[config.mk]
export PLATFORM = asap7
export DESIGN_NAME = accel_msg_scheduler
export DESIGN_NICKNAME = d
export VERILOG_FILES = /design/src/rtl/accel_msg_scheduler.sv
export SDC_FILE = /design/constraint.sdc
export NUM_CORES = 2
export LEC_CHECK = 0
export ABC_AREA = 1
export BUFFER_PORTS_ARGS = -buffer_cell BUFx2_ASAP7_75t_R
export CELL_PAD_IN_SITES_DETAIL_PLACEMENT = 1
export CELL_PAD_IN_SITES_GLOBAL_PLACEMENT = 1
export CORE_ASPECT_RATIO = 1.75
export CORE_MARGIN = 1
export CORE_UTILIZATION = 41
export CORNER = TC
export CTS_CLUSTER_SIZE = 25
export DETAILED_ROUTE_END_ITERATION = 10
export GPL_ROUTABILITY_DRIVEN = 0
export GPL_TIMING_DRIVEN = 0
export HOLD_SLACK_MARGIN = 6.0
export PLACE_DENSITY_LB_ADDON = 0.1
export SLEW_MARGIN = 20
export SYNTH_ARGS = -nofsm -noshare
export SYNTH_HDL_FRONTEND = slang
export SYNTH_SLANG_ARGS = --single-unit
[constraint.sdc]
# times in ps, capacitances in fF
create_clock -name clk -period 1023 [get_ports clk]
set_input_delay 102.3 -clock clk [delete_from_list [all_inputs] [get_ports clk]]
set_output_delay 102.3 -clock clk [all_outputs]
set_load 1 [all_outputs]
[src/rtl/accel_msg_scheduler.sv]
// SHA-256 message scheduler: captures a 512-bit block and streams W[0..63],
// one word per cycle, aligned with the compressor's round counter.
`timescale 1ns/1ps
module accel_msg_scheduler #(
  parameter int LEAD = 1
) (
  input  logic         clk,
  input  logic         rst_n,
  input  logic         sch_start,
  input  logic         sch_abort,
  input  logic [511:0] block_in,
  output logic [31:0]  w_out,
  output logic         w_valid,
  output logic         sch_busy,
  output logic         sch_done
);

  typedef enum logic [1:0] {IDLE, ALIGN, GEN, DONE} state_e;

  localparam logic [1:0] LEAD_LAST = (LEAD > 0) ? 2'(LEAD - 1) : 2'd0;

  state_e      state_q, state_d;
  logic [6:0]  t_q, t_d;
  logic [1:0]  dly_q, dly_d;
  logic [31:0] win_q [16];
  logic [31:0] win_d [16];
  logic        w_valid_q, w_valid_d;
  logic        sch_busy_q, sch_busy_d;
  logic        sch_done_q, sch_done_d;

  function automatic logic [31:0] sigma0(input logic [31:0] x);
    return {x[6:0], x[31:7]} ^ {x[17:0], x[31:18]} ^ (x >> 3);
  endfunction

  function automatic logic [31:0] sigma1(input logic [31:0] x);
    return {x[16:0], x[31:17]} ^ {x[18:0], x[31:19]} ^ (x >> 10);
  endfunction

  always_comb begin
    // NOTE: every signal gets a default first so no path through the case infers a latch.
    state_d = state_q;
    t_d     = t_q;
    dly_d   = dly_q;
    win_d   = win_q;

    unique case (state_q)
      IDLE: begin
        if (sch_start) begin
          for (int j = 0; j < 16; j++) win_d[j] = block_in[511 - 32*j -: 32];
          t_d     = 7'd0;
          dly_d   = 2'd0;
          state_d = (LEAD > 0) ? ALIGN : GEN;
        end
      end
      ALIGN: begin
        if (dly_q == LEAD_LAST) state_d = GEN;
        else                    dly_d   = dly_q + 2'd1;
      end
      GEN: begin
        // Slide the window; the tail word is W[t+16] from the four taps.
        for (int j = 0; j < 15; j++) win_d[j] = win_q[j+1];
        win_d[15] = sigma1(win_q[14]) + win_q[9] + sigma0(win_q[1]) + win_q[0];
        if (t_q == 7'd63) state_d = DONE;
        else              t_d     = t_q + 7'd1;
      end
      DONE:    state_d = IDLE;
      default: state_d = IDLE;
    endcase

    if (sch_abort) state_d = IDLE;

    w_valid_d  = (state_d == GEN);
    sch_busy_d = (state_d != IDLE);
    sch_done_d = (state_d == DONE);
  end

  always_ff @(posedge clk or negedge rst_n) begin
    if (!rst_n) begin
      state_q    <= IDLE;
      t_q        <= 7'd0;
      dly_q      <= 2'd0;
      // NOTE: the window is reset deliberately so outputs and state are fully defined out of reset.
      for (int j = 0; j < 16; j++) win_q[j] <= 32'd0;
      w_valid_q  <= 1'b0;
      sch_busy_q <= 1'b0;
      sch_done_q <= 1'b0;
    end else begin
      // NOTE: non-blocking assignments keep every flop sampling pre-edge values.
      state_q    <= state_d;
      t_q        <= t_d;
      dly_q      <= dly_d;
      win_q      <= win_d;
      w_valid_q  <= w_valid_d;
      sch_busy_q <= sch_busy_d;
      sch_done_q <= sch_done_d;
    end
  end

  assign w_out    = w_valid_q ? win_q[0] : 32'd0;
  assign w_valid  = w_valid_q;
  assign sch_busy = sch_busy_q;
  assign sch_done = sch_done_q;

endmodule

==> results_dict.tcl <==
set metrics [dict create \
    worst_slack_ps 372 \
    busiest_layer "M3" \
    yosysTopAreaCellShare_pct 43.9 \
    worstHoldEndpoint "win_q[320]" \
    synthCells 3054 \
    clock-root-buffer "BUFx16f" \
    synth_compound_area_share_pct 29.6 \
    placed_cell_area_um2 532 \
    worst-path-max-fanout 4 \
    path_clk_slew_ps 23 \
    crit_path_end_kind "flip-flop" \
    start_util_pct 41.3 \
    layout-drive-gt1-share_pct 29.3 \
    cts_resized 0 \
    grt_overflow 0 \
    first_pass_iters 4 \
    htreeDepth 1 \
    cap_violations 0 \
    antenna_left 0 \
    postLayoutCoreUtil_pct 49.8 \
    yosys.area_share.adder_pct 2.79 \
    crit_start "win_q[50]" \
    vias 34800 \
    synthToLayoutAreaGrowth_pct 20.5 \
    worst_slew_pin_slew_ps 206 \
    pre_cts_ws_ps 379 \
    wl_um 15800 \
    hold_viol 0 \
    required_ps 1092 \
    yosys.area_share.xor_xnor_pct 6.05 \
    finClkSkew_ps 12.2 \
    holdPathStages 3 \
    grt_max_degree 82 \
    grt_pass1_wl_um 21900 \
    synth_comb_area_leader "compound AO/OA/AOI/OAI gates" \
    netlist_area_um2 454 \
    hold_start "block_in[320]" \
    min_period_over_period_pct 63.6 \
    m4_usage_pct 5.28 \
    clk_path_buf_depth 3 \
    synth_area_per_cell_um2 0.149 \
    yosysSeqAreaShare_pct 43.9 \
    fmax_ghz 1.54 \
    r2r_cells 17 \
    track_usage_pct 14.9 \
    portBuffers 550 \
    die-area_mm2 0.00125 \
    rsz0062_at_grt "no" \
    cts_buffers 28 \
    fillers 7344 \
    cts_sinks 526 \
    insertion_delay_ps 97 \
    n_antenna_cell 0 \
    r2r_end "win_q[27]" \
    worstHoldPathType "in2reg" \
    fin_crit_ps 651 \
    vias_per_cell 7.57 \
    ys_warn_count 1 \
    status "finished clean" \
    core_area_mm2 0.00110 \
    final_area_um2 547 \
    setup_violations 0 \
    grtUsagem3_pct 32.7 \
    die_y_um 46.0 \
    grt_pass1_vias 31700 \
    maxSlewHeadroom_pct 35.6 \
    post-dp-hpwl_um 13100 \
    rows 162 \
    synth_top_area_cell "DFFASRHQNx1" \
    r2r_setup_slack_ps 372 \
    synth-simple-area-share_pct 11.5 \
    maxSlewViolCount 0 \
    synth.area.top_cells "DFFASRHQNx1 (44%), AO21x1 (12%), OAI22x1 (12%)" \
    cts_tree "done" \
    cp.arrival_ps 720 \
    ys_ff_latch 526 \
    wire_per_inst_um 3.44 \
    final_common_cell "BUFx2" \
    synth_cell_type_count 33 \
    layout_common_cells "BUFx2 (784), AO21x1 (645), DFFASRHQNx1 (526), TIEHIx1 (526), NOR2x1 (427)" \
    crit_type "reg2reg" \
    nNetsFinal 4745 \
    io_pins 551 \
    drc 0 \
    m2_usage_pct 31.8 \
    drt_iter0_drc 814 \
    reg2reg_from "win_q[50]" \
    die_x_um 27.2 \
    critPathLaunchType "flip-flop" \
]
-- layer usage --
metal  vias up  wire (um)
M1       12000          -
M2       20300       5320
M3        2232       8210
M4         246       1880
M5           8        377
M6           2         12
M7           -         19
-- timing repair --
item | in CTS | in global routing
setup buffers | 0 | 0
hold endpoints to repair | 6 | 0
hold buffers | 1 | 0
-- kinds of logic (layout without fill, tap and decap cells) --
family / Yosys count / in the layout
AO/OA/AOI/OAI: 1228 / 1228
XOR/XNOR: 171 / 171
adder cells (fa/ha/maj): 62 / 62
buffers and inverters: 475 / 1084
flip-flops: 526 / 526
other: 1 / 526
AND/OR/NAND/NOR: 591 / 591
-- stage by stage --
| step | TNS (ps) | std cells | hold slack [ps] |
|---|---|---|---|
| floorplan | 0 | 3579 | 54.7 |
| global placement | -39113 | 4535 | 56.3 |
| detailed placement | 0 | 4542 | 57.2 |
| CTS | 0 | 4594 | 15.1 |
| global route | 0 | 4594 | 19.4 |
| finish | 0 | 4594 | 25.0 |
-- cell usage after synthesis --
master and number:
AND2x2 87, AND3x1 11, AO21x1 645, AO21x2 2, AO221x1 3, AO22x1 13, AO32x1 2, AOI21x1 25
AOI221x1 1, AOI22x1 11, BUFx2 227, BUFx3 3, BUFx6f 2, DFFASRHQNx1 526, FAx1 62, INVx1 242
INVx2 1, NAND2x1 55, NAND2x2 1, NAND3x1 3, NOR2x1 427, NOR2x2 1, NOR3x1 2, OA211x2 35
OA21x2 90, OAI21x1 36, OAI22x1 365, OR3x1 4, TIEHIx1 1, XNOR2x1 1, XNOR2x2 21, XOR2x1 1
XOR2x2 148
-- final cells by class --
cell class	instances	area, um2	area share, %
inverters	243	10.6	1.95
multi-input cells	2052	227	41.4
well taps	406	11.8	2.16
repair buffers	558	43.3	7.92
clock buffers	41	13.5	2.48
clock inverters	10	1.47	0.269
tie cells	526	23.0	4.21
flip-flops and latches	526	199	36.4
plain buffers	232	17.1	3.13
-- state kept, by name (all words and copies together) (netlist names) --
signal	cells
state_q	2
sch_busy	1
win_q	512
dly_q	2
t_q	7
sch_done	1
w_valid	1
-- worst max path at each step --
stage	end	slack, ps	cells past startpoint
floorplan	win_q[27]	452	17
global placement	win_q[407]	-137	1
detailed placement	win_q[27]	379	17
CTS	win_q[27]	380	17
global route	win_q[27]	352	17
finish	win_q[27]	372	17
-- worst max-delay path: stages, from the launching register on --
cell and delay (ps):
DFFASRHQNx1 86, XOR2x2 41, XOR2x2 35, FAx1 39
INVx1 24, FAx1 93, INVx1 38, NOR2x1 28
FAx1 28, INVx1 22, NAND2x1 21, AOI21x1 21
AOI21x1 31, OAI21x1 26, AOI21x1 25, OA21x2 28
XOR2x2 27, OAI21x1 12
Power is not shown: default switching activity piles up to over one toggle a cycle in this logic, so the estimate is an artifact.
